File: src/rtl/stream_key_match_pkg.sv
// lau_pkg: shared FSM state encoding for the stream key matcher
package lau_pkg;
  typedef enum logic [1:0] {IDLE, RUN, DONE} state_t;
endpackage

File: src/rtl/stream_key_match_if.sv
// stream_key_match_if: job control, data stream and result bundle
interface stream_key_match_if #(parameter int width = 8, parameter int lenw = 8);
  logic             Start;
  logic [width-1:0] Key;
  logic [lenw-1:0]  Len;
  logic             InValid;
  logic [width-1:0] InData;
  logic             InReady;
  logic             Busy;
  logic             Done;
  logic             Found;
  logic [lenw-1:0]  FirstIdx;
  logic [lenw-1:0]  MatchCnt;
  modport master (output Start, Key, Len, InValid, InData,
                  input  InReady, Busy, Done, Found, FirstIdx, MatchCnt);
  modport slave  (input  Start, Key, Len, InValid, InData,
                  output InReady, Busy, Done, Found, FirstIdx, MatchCnt);
endinterface

File: src/rtl/stream_key_match_cmp.sv
// CmpEQ: full-width equality of two words
module CmpEQ #(parameter int width = 8) (
  input  logic [width-1:0] i_a,
  input  logic [width-1:0] i_b,
  output logic             o_eq
);
  assign o_eq = i_a == i_b;
endmodule

File: src/rtl/stream_key_match.sv
// stream_key_match: counts stream words equal to a latched key over a fixed-length job
module stream_key_match
  import lau_pkg::*;
#(
  parameter int width = 8,
  parameter int lenw  = 8
) (
  input  logic clk_i,
  input  logic rst_ni,
  stream_key_match_if.slave bus
);
  state_t           r_state;
  logic [width-1:0] r_key;
  logic [lenw-1:0]  r_len;
  logic [lenw-1:0]  r_idx;
  logic [lenw-1:0]  r_first;
  logic [lenw-1:0]  r_cnt;
  logic             r_found;
  logic             w_eq;

  CmpEQ #(.width(width)) u_cmp (.i_a(bus.InData), .i_b(r_key), .o_eq(w_eq));

  always_ff @(posedge clk_i or negedge rst_ni)
    if (!rst_ni) begin
      r_state <= IDLE;
      r_key   <= '0;
      r_len   <= '0;
      r_idx   <= '0;
      r_first <= '0;
      r_cnt   <= '0;
      r_found <= 1'b0;
    end else
      case (r_state)
        IDLE: if (bus.Start) begin
          r_key   <= bus.Key;
          r_len   <= bus.Len;
          r_idx   <= '0;
          r_first <= '0;
          r_cnt   <= '0;
          r_found <= 1'b0;
          r_state <= bus.Len != '0 ? RUN : DONE;
        end
        RUN: if (bus.InValid) begin
          r_idx <= r_idx + lenw'(1);
          if (w_eq) begin
            r_cnt <= r_cnt + lenw'(1);
            if (!r_found) begin
              r_found <= 1'b1;
              r_first <= r_idx;
            end
          end
          if (r_idx == r_len - lenw'(1)) r_state <= DONE;
        end
        DONE: r_state <= IDLE;
        default: r_state <= IDLE;
      endcase

  // handshake flags decode only from the state register, never from InValid
  assign bus.InReady  = r_state == RUN;
  assign bus.Busy     = r_state != IDLE;
  assign bus.Done     = r_state == DONE;
  assign bus.Found    = r_found;
  assign bus.FirstIdx = r_first;
  assign bus.MatchCnt = r_cnt;
endmodule

File: src/flat_wrapper.sv
// flat-port wrapper written by rule: the top's interface ports become plain ports
module stream_key_match_flat import lau_pkg::*;
#(
  parameter int width = 8,
  parameter int lenw  = 8
)
  (clk_i, rst_ni, bus_Start, bus_Key, bus_Len, bus_InValid, bus_InData, bus_InReady, bus_Busy, bus_Done, bus_Found, bus_FirstIdx, bus_MatchCnt);
  stream_key_match_if #(.width(width), .lenw(lenw)) bus_i ();
  input  logic clk_i;
  input  logic rst_ni;
  input wire logic [$bits(bus_i.Start)-1:0] bus_Start;
  input wire logic [$bits(bus_i.Key)-1:0] bus_Key;
  input wire logic [$bits(bus_i.Len)-1:0] bus_Len;
  input wire logic [$bits(bus_i.InValid)-1:0] bus_InValid;
  input wire logic [$bits(bus_i.InData)-1:0] bus_InData;
  output wire logic [$bits(bus_i.InReady)-1:0] bus_InReady;
  output wire logic [$bits(bus_i.Busy)-1:0] bus_Busy;
  output wire logic [$bits(bus_i.Done)-1:0] bus_Done;
  output wire logic [$bits(bus_i.Found)-1:0] bus_Found;
  output wire logic [$bits(bus_i.FirstIdx)-1:0] bus_FirstIdx;
  output wire logic [$bits(bus_i.MatchCnt)-1:0] bus_MatchCnt;
  assign bus_i.Start = bus_Start;
  assign bus_i.Key = bus_Key;
  assign bus_i.Len = bus_Len;
  assign bus_i.InValid = bus_InValid;
  assign bus_i.InData = bus_InData;
  assign bus_InReady = bus_i.InReady;
  assign bus_Busy = bus_i.Busy;
  assign bus_Done = bus_i.Done;
  assign bus_Found = bus_i.Found;
  assign bus_FirstIdx = bus_i.FirstIdx;
  assign bus_MatchCnt = bus_i.MatchCnt;
  stream_key_match #(.width(width), .lenw(lenw)) u_core (.clk_i(clk_i), .rst_ni(rst_ni), .bus(bus_i));
endmodule
File: config.mk
export PLATFORM = ihp-sg13g2
export DESIGN_NAME = stream_key_match_flat
export DESIGN_NICKNAME = d
export VERILOG_FILES = /design/src/rtl/stream_key_match_pkg.sv /design/src/rtl/stream_key_match_if.sv /design/src/rtl/stream_key_match_cmp.sv /design/src/rtl/stream_key_match.sv /design/src/flat_wrapper.sv
export SDC_FILE = /design/constraint.sdc
export NUM_CORES = 1
export LEC_CHECK = 0
export BUFFER_PORTS_ARGS = -buffer_cell sg13g2_buf_2
export CAP_MARGIN = 10
export CORE_AREA = 17 17 105 108
export DETAILED_ROUTE_END_ITERATION = 6
export DIE_AREA = 0 0 122 125
export HOLD_SLACK_MARGIN = 0.1
export PLACE_DENSITY_LB_ADDON = 0.12
export SYNTH_ARGS = -nofsm -noshare
export SYNTH_HDL_FRONTEND = slang
export SYNTH_SLANG_ARGS = --single-unit
File: constraint.sdc
create_clock -name clk_i -period 1.4 [get_ports clk_i]
set_input_delay 0.07 -clock clk_i [delete_from_list [all_inputs] [get_ports clk_i]]
set_output_delay 0.07 -clock clk_i [all_outputs]
set_load 0.02 [all_outputs]
After elaboration in Yosys (flattened, before gate mapping)

Cells that the tools add are included.

Bits in registers: 43
Input port bits: 28
Logic and storage cells: 47

Add/sub/neg operators: 3
Eq/ne operators: 9
Mux-type cells: 19
Reductions and logical operators: 9

Operators by type and width:

| cell                | count |
|---|---|
| $mux 8              | 7 |
| $pmux 8 s2          | 3 |
| $add 8x1->8 const B | 2 |
| $eq 8x8->1          | 2 |
| $mux 2              | 4 |
| $reduce_bool 8->1   | 1 |
| $sub 8x1->8 const B | 1 |
| $ne 2x2->1 const B  | 3 |
| $reduce_and 3->1    | 2 |
| $reduce_and 5->1    | 1 |
| $ne 2x1->1 const B  | 2 |
| $pmux 2 s2          | 1 |
| $reduce_and 4->1    | 1 |
| $reduce_bool 2->1   | 2 |
| $mux 1              | 3 |
| $eq 2x1->1 const B  | 1 |
| $eq 2x2->1 const B  | 1 |
| $logic_not 2->1     | 1 |
| $pmux 1 s2          | 1 |
| $reduce_and 2->1    | 1 |

Longest topological paths before layout

Gate-level depths: netlist of the first run.

Word-level depth: 5
Mapped depth: 7
Gate-level depth less buffers: 5

Cells and area by module

A second synthesis of the first run with hierarchy kept.

Cells, all modules: 213
Area total of the unflattened synthesis: 3915.1 µm²

Modules (own cells, without submodules):

| module           | times used | cells an instance | area each (µm²) |
|---|---|---|---|
| stream_key_match | 1          | 202               | 3769.9 |
| CmpEQ            | 1          | 11                | 145.2 |

Least setup slack after synthesis of the first run

Ideal clock, no wire load.

Path type: register to register
From: register u_core.r_state[0]
To: register u_core.r_first[6], in the netlist u_core.bus.FirstIdx[6]
Data arrival time: 912 ps
Data required time: 1271 ps
Path slack: 359 ps
Stages on the path, launching flop included: 8
Buffers on the path: 2
Clock period less this slack: 1041 ps
Path through: dfrbpq_1 buf_8 inv_1 nor2_2 and4_1 buf_2 nand3b_1 o21ai_1

Longest elaborated chain between the ends: 3
Elaborated cells between the ends (all ways): 9
Those cells by class: 5 x eq/ne; 1 x mux; 3 x reduce/logical

Ends and longest elaborated chain:

| element                                            | RTL line               | RTL |
|---|---|---|
| start, declared                                    | stream_key_match.sv:12 | `state_t r_state;` |
| start signal, assigned                             | stream_key_match.sv:41 | `r_state <= bus.Len != '0 ? RUN : DONE;` |
| $eq 2x1->1 *                                       | -                      |  |
| net bus_InReady                                    | flat_wrapper.sv:16     | `output wire logic [$bits(bus_i.InReady)-1:0] bus_InReady;` |
| $ne 2x2->1 (no line), or another cell as far along | -                      |  |
| $reduce_and 5->1 (no line)                         | -                      |  |
| end signal, assigned                               | stream_key_match.sv:49 | `r_first <= r_idx;` |
| end, declared                                      | stream_key_match.sv:16 | `logic [lenw-1:0] r_first;` |

The timed path passes the listed nets; every way through them passes the cells marked *.
A chain may end at the register's enable or synchronous reset.

Final worst setup path of the first run

From: register u_core.r_key[4]
To: register u_core.r_cnt[4], in the netlist u_core.bus.MatchCnt[4]

Longest elaborated chain between the ends: 3

Ends and longest elaborated chain:

| element                    | RTL line                  | RTL |
|---|---|---|
| start, declared            | stream_key_match.sv:13    | `logic [width-1:0] r_key;` |
| start signal, assigned     | stream_key_match.sv:35    | `r_key <= bus.Key;` |
| $eq 8x8->1                 | stream_key_match_cmp.sv:7 | `assign o_eq = i_a == i_b;` |
| $ne 2x1->1 (no line)       | -                         |  |
| $reduce_and 4->1 (no line) | -                         |  |
| end signal, assigned       | stream_key_match.sv:46    | `r_cnt <= r_cnt + lenw'(1);` |
| end, declared              | stream_key_match.sv:17    | `logic [lenw-1:0] r_cnt;` |

Every way passes these cells.

==> flow_summary.ini, run 1 <==
[power]
clkPwrFrac_pct = 13.1
p_leak_nw = 186
switchingPower_mw = 1.00
p_comb_share_pct = 28.3
irDropWorstVdd_mv = 7.75
swShare_pct = 25.7
power_frac_seq_pct = 58.6
power-per-cell-area_nw_per_um2 = 759
power.internal_mw = 2.91

[floorplanning]
dieArea_um2 = 15300
core_area_um2 = 7600
start_util_pct = 55.6
rows = 23
n_tap_cell = 0
die_x_um = 122
ios = 48
die_h_um = 125

[synthesis]
seq_area_frac_synth_pct = 49.9
ys.flop_type = dfrbpq_1
yosysMostFrequentCell = dfrbpq_1
synth_common_cells = 43 x dfrbpq_1, 23 x mux2_1, 22 x o21ai_1
synth_fp_nets = 257
synth_cells = 229
yosysWarnings = 1
yosys.area.top_type_share_pct = 49.9
synthTopCellsByArea = dfrbpq_1 50%, mux2_1 9.9%, o21ai_1 4.7%
yosys.area.top_type = dfrbpq_1
syn_area_um2 = 4220
ys_types = 32
avgSynthCellArea_um2 = 18.4
ys_ff_latch = 43

[global_route]
grt_max_degree = 9
antenna_found_initial = 0
overflow = 0
track_usage_pct = 6.90
grt_first_pass_wirelength_um = 11700
grt_pass1_vias = 1915

[sta]
fin_crit_sh_pct = 87.3
timing.final.max_slew_violations = 0
setup_viol = 0
setup_tns_ns = 0
finalHoldViolCount = 0
fin_crit_ns = 1.22
maxSlewHeadroom_pct = 89.3
worst_slack_ns = 0.178
max_clock_freq_ghz = 0.819
rsz0062_at_grt = no
fin_skew_ns = 0.00437
drv_fanout = 0
tightest_slew_ns = 0.269

[drt]
vias = 1868
routed_wl_um = 7390
routedWlPerCell_um = 23.2
postRouteAntennaNets = 0
post_drt_via_cell_ratio = 5.87
drt_first_pass_iters = 4
drt_iter0_drc = 83
drc = 0

[cells_and_area]
final_net_count = 343
area_growth_pct = 22.2
fillers = 359
final_area_um2 = 5160
diodes = 0
post_route_cells_drive_above_1_share_pct = 20.1

[worst_setup_path]
r2r_cells = 6
required_ns = 1.51
cp-start-kind = register
critPathArrivalTime_ns = 1.33
crit_type = reg2reg
cp_max_fo = 6
end_kind = register

[clock_network]
clk_latency_ns = 0.22
cts-buffers-inserted = 9
clock_path_buffers = 2
cts_tree = done
numClockSinks = 43
cts_resized = 0
cts-root-buf = buf_4
clkTransAtPathRegs_ns = 0.04
htreeDepth = 3
postCtsSetupBuffers = 0

[placement]
port_buffers = 47
place.gp.congestion = 0.492
place_hpwl_um = 5570
placedInstanceArea_um2 = 4710
dpl_worst_slack_ns = 0.184

[min_path]
whs_path_depth = 3
hold_path_class = in2reg

[flow_run]
max_cap_viol_count = 0

[status]
status = finished clean
[cell usage in the layout (no fill, tap or decap), types with 3 or more instances in the layout]
| cell type | n |
|---|---|
| nand2b_1 | 8 |
| inv_1 | 19 |
| dlygate4sd3_1 | 18 |
| nand3_1 | 7 |
| nor4_1 | 4 |
| buf_2 | 48 |
| nand2_1 | 11 |
| nor2_1 | 7 |
| a21oi_1 | 10 |
| mux2_1 | 23 |
| and4_1 | 3 |
| dfrbpq_1 | 43 |
| or2_1 | 4 |
| a22oi_1 | 3 |
| o21ai_1 | 22 |
| nand4_1 | 3 |
| buf_4 | 11 |
| buf_1 | 13 |
| a21o_1 | 9 |
| xor2_1 | 13 |
| xnor2_1 | 5 |
| nand3b_1 | 12 |
| and2_1 | 7 |
[worst paths after layout]
| kind | startpoint | endpoint | slack [ns] |
|---|---|---|---|
| min in group asynchronous | rst_ni | u_core.r_state[0] | 0.45 |
| hold reg to reg | u_core.bus.FirstIdx[4] | u_core.bus.FirstIdx[4] | 0.30 |
| hold / removal | bus_Start | u_core.r_idx[1] | 0.18 |
| setup / recovery | u_core.r_key[4] | u_core.bus.MatchCnt[4] | 0.18 |
| setup reg to reg | u_core.r_key[4] | u_core.bus.MatchCnt[4] | 0.18 |
| max in group asynchronous | rst_ni | u_core.r_len[2] | 0.54 |
[per-stage QoR]
step | hold WS (ns) | power, mW | util [%] | instances
finish | 0.180 | 3.91 | 67.9 | 318
global route | 0.164 | 4.13 | 67.9 | 318
CTS | 0.165 | 3.94 | 67.9 | 318
detailed placement | 0.263 | 3.39 | 62.0 | 286
global placement | 0.263 | 3.35 | 62.0 | 286
floorplan | 0.167 | 3.10 | - | 229
[power groups by stage]
stage / Combinational, mW / Clock (mW) / Sequential, mW
floorplan: 0.809 / 0 / 2.29
global placement: 1.05 / 0 / 2.30
detailed placement: 1.07 / 0 / 2.32
CTS: 1.11 / 0.532 / 2.30
global route: 1.23 / 0.572 / 2.33
finish: 1.11 / 0.513 / 2.29
[per-layer routing]
| metal | up-vias | GRT usage [%] | routed length [um] |
|---|---|---|---|
| Metal4 | 2 | 0 | 111 |
| Metal1 | 1021 | - | - |
| Metal3 | 25 | 10.6 | 3200 |
| Metal5 | - | 0 | 22 |
| Metal2 | 820 | 17.6 | 4050 |
[state kept, by name, indices dropped and copies added, names as in the netlist]
register and flops:
u_core.bus.FirstIdx 8, u_core.bus.Found 1, u_core.bus.MatchCnt 8, u_core.r_idx 8
u_core.r_key 8, u_core.r_len 8, u_core.r_state 2
[what timing repair did]
item                                    4_1_cts  5_1_grt
endpoints found under the setup margin        0        0
hold buffers                                 18        0
endpoints found under the hold margin        19        0
[area by class of cell]
cell class	count	area [um2]	share of cell area, %
clock buffers	9	131	2.53
inverters	14	76.2	1.48
repair buffers	81	853	16.5
clock inverters	5	27.2	0.528
flip-flops and latches	43	2110	40.8
multi-input cells	166	1970	38.1
[critical path, cell delays in order (launching register included)]
cell and delay (ns):
dfrbpq_1 0.20, xor2_1 0.11, nor4_2 0.22, a21oi_2 0.16, nand2b_2 0.18, buf_1 0.13, a21o_1 0.12
[cells by family after synthesis]
logic type	count (synthesis)	share of synthesized area (%)
flops	43	49.9
simple gates	78	19.1
mux	23	9.89
compound gates	47	11.4
buf+inv	20	3.53
xor+xnor	18	6.19
(Power assumes the default switching activity.)
==> run 2, diff against run 1 <==
--- a/config.mk
+++ b/config.mk
@@ -7,11 +7,13 @@
 export LEC_CHECK = 0
 export BUFFER_PORTS_ARGS = -buffer_cell sg13g2_buf_2
 export CAP_MARGIN = 10
-export CORE_AREA = 17 17 105 108
+export CORE_AREA = 17 17 100 103
 export DETAILED_ROUTE_END_ITERATION = 6
-export DIE_AREA = 0 0 122 125
+export DIE_AREA = 0 0 117 120
 export HOLD_SLACK_MARGIN = 0.1
 export PLACE_DENSITY_LB_ADDON = 0.12
+export RECOVER_POWER = 25
 export SYNTH_ARGS = -nofsm -noshare
 export SYNTH_HDL_FRONTEND = slang
+export SYNTH_HIERARCHICAL = 1
 export SYNTH_SLANG_ARGS = --single-unit
==> constraint.sdc (replaced) <==
create_clock -name clk_i -period 1.6 [get_ports clk_i]
set_input_delay 0.08 -clock clk_i [delete_from_list [all_inputs] [get_ports clk_i]]
set_output_delay 0.08 -clock clk_i [all_outputs]
set_load 0.02 [all_outputs]
==> run 2 against run 1 <==
Non-clock buffer count is 2 lower. Combinational power decreased by 31%. Area after synthesis shrank 7.2%. Final cell count down 5.0%. Sequential power fell by 8%. Register-to-register slack better by 0.03 ns. Sequential cell count stayed put. First-iteration DRC count grew 27%. Sequential share of layout area rose by 2.8 points. Global-route usage increased by 0.25 points. Largest cell class unchanged. Highest routed layer is now Metal4.
==> flow_summary.ini, run 2 <==
[clock_network]
clock_path_buffers = 2
cts_tree = done
cts_resized = 0
cts-buffers-inserted = 9
clk_latency_ns = 0.22
numClockSinks = 43
clkTransAtPathRegs_ns = 0.05
cts-root-buf = buf_4
htreeDepth = 3

[sta]
finalHoldViolCount = 0
drv_fanout = 0
timing.final.max_slew_violations = 0
fin_skew_ns = 0.00662
tightest_slew_ns = 0.242
fin_crit_ns = 1.39
setup_tns_ns = 0
fin_crit_sh_pct = 87.1
maxSlewHeadroom_pct = 90.3
max_clock_freq_ghz = 0.718
rsz0062_at_grt = no
setup_viol = 0

[cells_and_area]
layout_commonest_cell = dfrbpq_1
fin_util_pct = 70.2
diodes = 0
mostFrequentLayoutCells = 43 x dfrbpq_1, 33 x buf_2, 29 x buf_1
final_net_count = 327
post_route_cells_drive_above_1_share_pct = 16.6
area_growth_pct = 23.2
final_area_um2 = 4820

[drt]
routedWlPerCell_um = 22.3
postRouteAntennaNets = 0
drt_iter0_drc = 105
drt_first_pass_iters = 4
drc = 0
routed_wl_um = 6750
post_drt_via_cell_ratio = 5.68
vias = 1716

[worst_setup_path]
cp-start-kind = register
worst_r2r_endpoint = u_core/bus.MatchCnt[7]
end_kind = register
startpoint = u_core/r_key[1]
crit_type = reg2reg
critPathArrivalTime_ns = 1.50
reg2reg_setup_slack_ns = 0.21
cp_max_fo = 8
r2r_cells = 9
required_ns = 1.70
r2r-start = u_core/r_key[1]

[synthesis]
yosysWarnings = 5
yosys.area.top_type_share_pct = 53.8
synth_cells = 213
synth_fp_nets = 241
synthTopCellsByArea = dfrbpq_1 54%, mux2_1 7.0%, xnor2_1 5.2%
syn_area_um2 = 3920
yosysMostFrequentCell = dfrbpq_1
avgSynthCellArea_um2 = 18.4
ys.flop_type = dfrbpq_1
yosys.area.top_type = dfrbpq_1
synth_common_cells = 43 x dfrbpq_1, 20 x nand2_1, 18 x nor2_1
seq_area_frac_synth_pct = 53.8
ys_ff_latch = 43
ys_types = 31

[placement]
place.gp.congestion = 0.508
placedInstanceArea_um2 = 4410
port_buffers = 47
place_hpwl_um = 5070

[min_path]
whs_path_depth = 3
hold_path_class = in2reg
hold_end = u_core/r_idx[0]
min-delay-start = bus_InValid

[floorplanning]
rows = 22
die_x_um = 117
n_tap_cell = 0
ios = 48
start_util_pct = 57.0
dieArea_um2 = 14000
core_area_um2 = 6870
die_h_um = 120

[global_route]
grt_first_pass_wirelength_um = 11100
grt_pass1_vias = 1817
grt_max_degree = 9
track_usage_pct = 7.15
antenna_found_initial = 0
overflow = 0

[power]
power-per-cell-area_nw_per_um2 = 692
p_leak_nw = 157
irDropWorstVdd_mv = 4.93

[flow_run]
max_cap_viol_count = 0

[status]
status = finished clean
## run 2: cell count changes after synthesis, sizes merged, moves of 4 or more
cell,delta
a21oi,-4
nand2,+9
xor2,-5
nor2,+11
a22oi,+7
o21ai,-5
nand2b,-4
nor2b,+4
xnor2,+9
a21o,-9
mux2,-7
nand3b,-9
## run 2: worst max path at each step
stage / cells past startpoint / endpoint
2_1_floorplan: 8 / u_core/bus.FirstIdx[2]
3_3_place_gp: 9 / u_core/bus.MatchCnt[7]
3_5_place_dp: 9 / u_core/bus.MatchCnt[7]
4_1_cts: 9 / u_core/bus.MatchCnt[7]
5_1_grt: 9 / u_core/bus.MatchCnt[7]
6_report: 9 / u_core/bus.MatchCnt[7]
## run 2: final cells by class
cell class | instances | area, um2
inverter | 14 | 76.2
sequential | 43 | 2110
fill | 322 | 2040
multi-input combinational | 152 | 1690
clock inverter | 5 | 27.2
clock buffer | 9 | 131
timing repair buffer | 79 | 787
## run 2: critical path, stage by stage (launching register included)
cell and delay, ns:
dfrbpq_1 0.21, xnor2_1 0.11, nand4_1 0.14, nor2_1 0.13, nand3_1 0.12, a21oi_2 0.11
buf_1 0.17, nand3_1 0.12, xor2_1 0.11, nor2_1 0.05
## run 2: through the flow
step / instances / setup WS [ns] / power, mW / hold WS (ns)
6_report: 302 / 0.206 / 3.34 / 0.119
5_1_grt: 302 / 0.0708 / 3.52 / 0.113
4_1_cts: 302 / 0.206 / 3.37 / 0.106
3_5_place_dp: 271 / 0.224 / 2.88 / 0.261
3_3_place_gp: 271 / 0.275 / 2.86 / 0.263
2_1_floorplan: 213 / 0.409 / 2.64 / 0.176
## run 2: kinds of logic after synthesis
logic type | count (synthesis) | synth area share (%)
AND/OR/NAND/NOR | 78 | 18.0
flip-flops | 43 | 53.8
AO/OA/AOI/OAI | 36 | 9.63
XOR/XNOR | 22 | 8.16
buffers and inverters | 18 | 2.92
multiplexers | 16 | 7.46
## run 2: timing repair
| item | in CTS | in global routing |
|---|---|---|
| endpoints found under the hold margin | 21 | 0 |
| setup buffers | 0 | 0 |
| hold buffers | 17 | 0 |
## run 2: layer usage
layer	vias to the layer above	share of wire (%)	routed length [um]	track usage (%)
Metal5	-	0	0	0
Metal4	0	0.64	43	0
Metal3	16	43	2890	11.0
Metal2	755	56	3810	18.8
Metal1	945	-	-	-
## run 2: power breakdown
group / switching (mW) / internal, mW
registers: 0.217 / 1.90
clock network: 0.240 / 0.216
logic: 0.349 / 0.419
==> run 3, diff against run 2 <==
--- a/config.mk
+++ b/config.mk
@@ -5,6 +5,7 @@
 export SDC_FILE = /design/constraint.sdc
 export NUM_CORES = 1
 export LEC_CHECK = 0
+export ABC_AREA = 1
 export BUFFER_PORTS_ARGS = -buffer_cell sg13g2_buf_2
 export CAP_MARGIN = 10
 export CORE_AREA = 17 17 100 103
==> run 3 against run 2 <==
Clock skew decreased by 0.0019 ns. Register-to-register slack gained 0.06 ns. Via count grew 5.5%. Critical path depth down 1. Clock power about the same. Sequential cell count stayed put. First-iteration DRC count increased by 13%. Critical endpoint is now u_core/r_idx[7]. Largest cell class unchanged.
==> flow_summary.ini, run 3 <==
[floorplanning]
start_util_pct = 57.6
die_x_um = 117
die_h_um = 120
dieArea_um2 = 14000
rows = 22
core_area_um2 = 6870
n_tap_cell = 0
ios = 48

[sta]
fin_crit_ns = 1.34
tightest_slew_ns = 0.256
drv_fanout = 0
maxSlewHeadroom_pct = 89.8
fin_crit_sh_pct = 83.7
setup_viol = 0
timing.final.max_slew_violations = 0
fin_skew_ns = 0.00476
finalHoldViolCount = 0
max_clock_freq_ghz = 0.747
setup_tns_ns = 0
rsz0062_at_grt = no

[cells_and_area]
area_growth_pct = 22.2
layout_commonest_cell = nand2_1
final_cells = 339
final_net_count = 364
post_route_cells_drive_above_1_share_pct = 15.0
diodes = 0
mostFrequentLayoutCells = 44 x nand2_1, 43 x dfrbpq_1, 41 x inv_1

[drt]
drt_iter0_drc = 119
post_drt_via_cell_ratio = 5.34
postRouteAntennaNets = 0
drt_first_pass_iters = 4
drc = 0
routed_wl_um = 6680
routedWlPerCell_um = 19.7
vias = 1810

[worst_setup_path]
critPathArrivalTime_ns = 1.45
end_kind = register
required_ns = 1.71
cp-start-kind = register
cp_max_fo = 6
crit_type = reg2reg

[synthesis]
yosys.area.top_type = dfrbpq_1
ys.flop_type = dfrbpq_1
yosys.area.top_type_share_pct = 53.3
syn_area_um2 = 3960
yosysWarnings = 5
synth_cells = 253
synth_fp_nets = 281
seq_area_frac_synth_pct = 53.3
ys_types = 25
synth_common_cells = 44 x nand2_1, 43 x dfrbpq_1, 36 x inv_1
synthTopCellsByArea = dfrbpq_1 53%, nand2_1 8.1%, nor2_1 5.7%
yosysMostFrequentCell = nand2_1
ys_ff_latch = 43
avgSynthCellArea_um2 = 15.6

[power]
p_comb_share_pct = 24.4
p_leak_nw = 159
switchingPower_mw = 0.825
irDropWorstVdd_mv = 6.49
power.internal_mw = 2.43
clkPwrFrac_pct = 14.1
swShare_pct = 25.3
power-per-cell-area_nw_per_um2 = 674
power_frac_seq_pct = 61.5

[clock_network]
numClockSinks = 43
clkTransAtPathRegs_ns = 0.05
cts_tree = done
cts-buffers-inserted = 9
clk_latency_ns = 0.23
cts-root-buf = buf_4
htreeDepth = 3
clock_path_buffers = 2

[global_route]
grt_max_degree = 9
grt_first_pass_wirelength_um = 11200
overflow = 0
grt_pass1_vias = 1938
antenna_found_initial = 0
track_usage_pct = 7.09

[flow_run]
max_cap_viol_count = 0

[min_path]
hold_path_class = in2reg

[placement]
place_inst = 307
port_buffers = 47
place.gp.congestion = 0.484
place_hpwl_um = 5070

[status]
status = finished clean
==> run 3: logic make-up (layout without fill, tap and decap cells) <==
group	count (synthesis)	after routing	synth area share, %
muxes	9	9	4.13
xor gates and xnor gates	13	13	4.77
AOI/OAI and AO/OA	34	34	7.93
and+or+nand+nor	112	112	23.1
DFF	43	43	53.3
buffers and inverters	42	128	6.83
==> run 3: layer usage <==
layer,global-route usage (%),vias up,routed length [um]
Metal3,10.6,16,2830
Metal2,18.9,782,3790
Metal4,0,0,65
Metal1,-,1012,-
Metal5,0,-,0
==> run 3: per-stage QoR <==
| stage | hold WS, ns | setup WS [ns] | power [mW] | area, um2 | util (%) |
|---|---|---|---|---|---|
| after global placement | 0.265 | 0.363 | 2.79 | 4410 | 64.2 |
| after CTS | 0.136 | 0.290 | 3.29 | 4860 | 70.8 |
| after global routing | 0.159 | 0.0938 | 3.44 | 4840 | 70.4 |
| after detailed placement | 0.265 | 0.307 | 2.81 | 4410 | 64.2 |
| after floorplan | 0.177 | 0.439 | 2.56 | 3960 | - |
| final | 0.140 | 0.261 | 3.26 | 4840 | 70.4 |
==> run 3: final timing paths <==
| path | from | to | slack (ns) | cells past startpoint |
|---|---|---|---|---|
| worst max-delay path | u_core/r_state[0] | u_core/r_idx[7] | 0.26 | 8 |
| worst min-delay path | bus_Start | u_core/r_len[4] | 0.14 | 3 |
| worst max register to register | u_core/r_state[0] | u_core/r_idx[7] | 0.26 | 8 |
| worst min register to register | u_core/bus.FirstIdx[4] | u_core/bus.FirstIdx[4] | 0.29 | 2 |
| max in group asynchronous | rst_ni | u_core/bus.MatchCnt[6] | 0.58 | 4 |
| min in group asynchronous | rst_ni | u_core/r_len[7] | 0.48 | 2 |
==> run 3: timing repair <==
action,CTS,global route
hold buffers,18,0
setup buffers,0,0
resized for setup,0,0
endpoints found under the setup margin,0,0
hold endpoints to repair,20,0
==> run 3: final cells by class <==
class / instances / area (um2)
clock inverter: 5 / 27.2
multi-input combinational: 168 / 1580
clock buffer: 9 / 131
timing repair buffer: 76 / 775
inverter: 38 / 218
fill: 324 / 2030
sequential: 43 / 2110
==> run 3: critical path, cell delays in order, from the launching register on <==
cell and delay (ns):
dfrbpq_1 0.22, nor2_2 0.08, nand2_1 0.17, nand2_2 0.11, nand3_1 0.18, nor4_2 0.22
nand2_1 0.12, nor2_1 0.08, nor3_1 0.05
==> run 3: power by group through the flow <==
| stage | registers, mW | clock network (mW) | logic [mW] |
|---|---|---|---|
| 2_1_floorplan | 2.04 | 0 | 0.522 |
| 3_3_place_gp | 2.02 | 0 | 0.774 |
| 3_5_place_dp | 2.03 | 0 | 0.781 |
| 4_1_cts | 2.01 | 0.469 | 0.813 |
| 5_1_grt | 2.03 | 0.509 | 0.897 |
| 6_report | 2.00 | 0.458 | 0.796 |
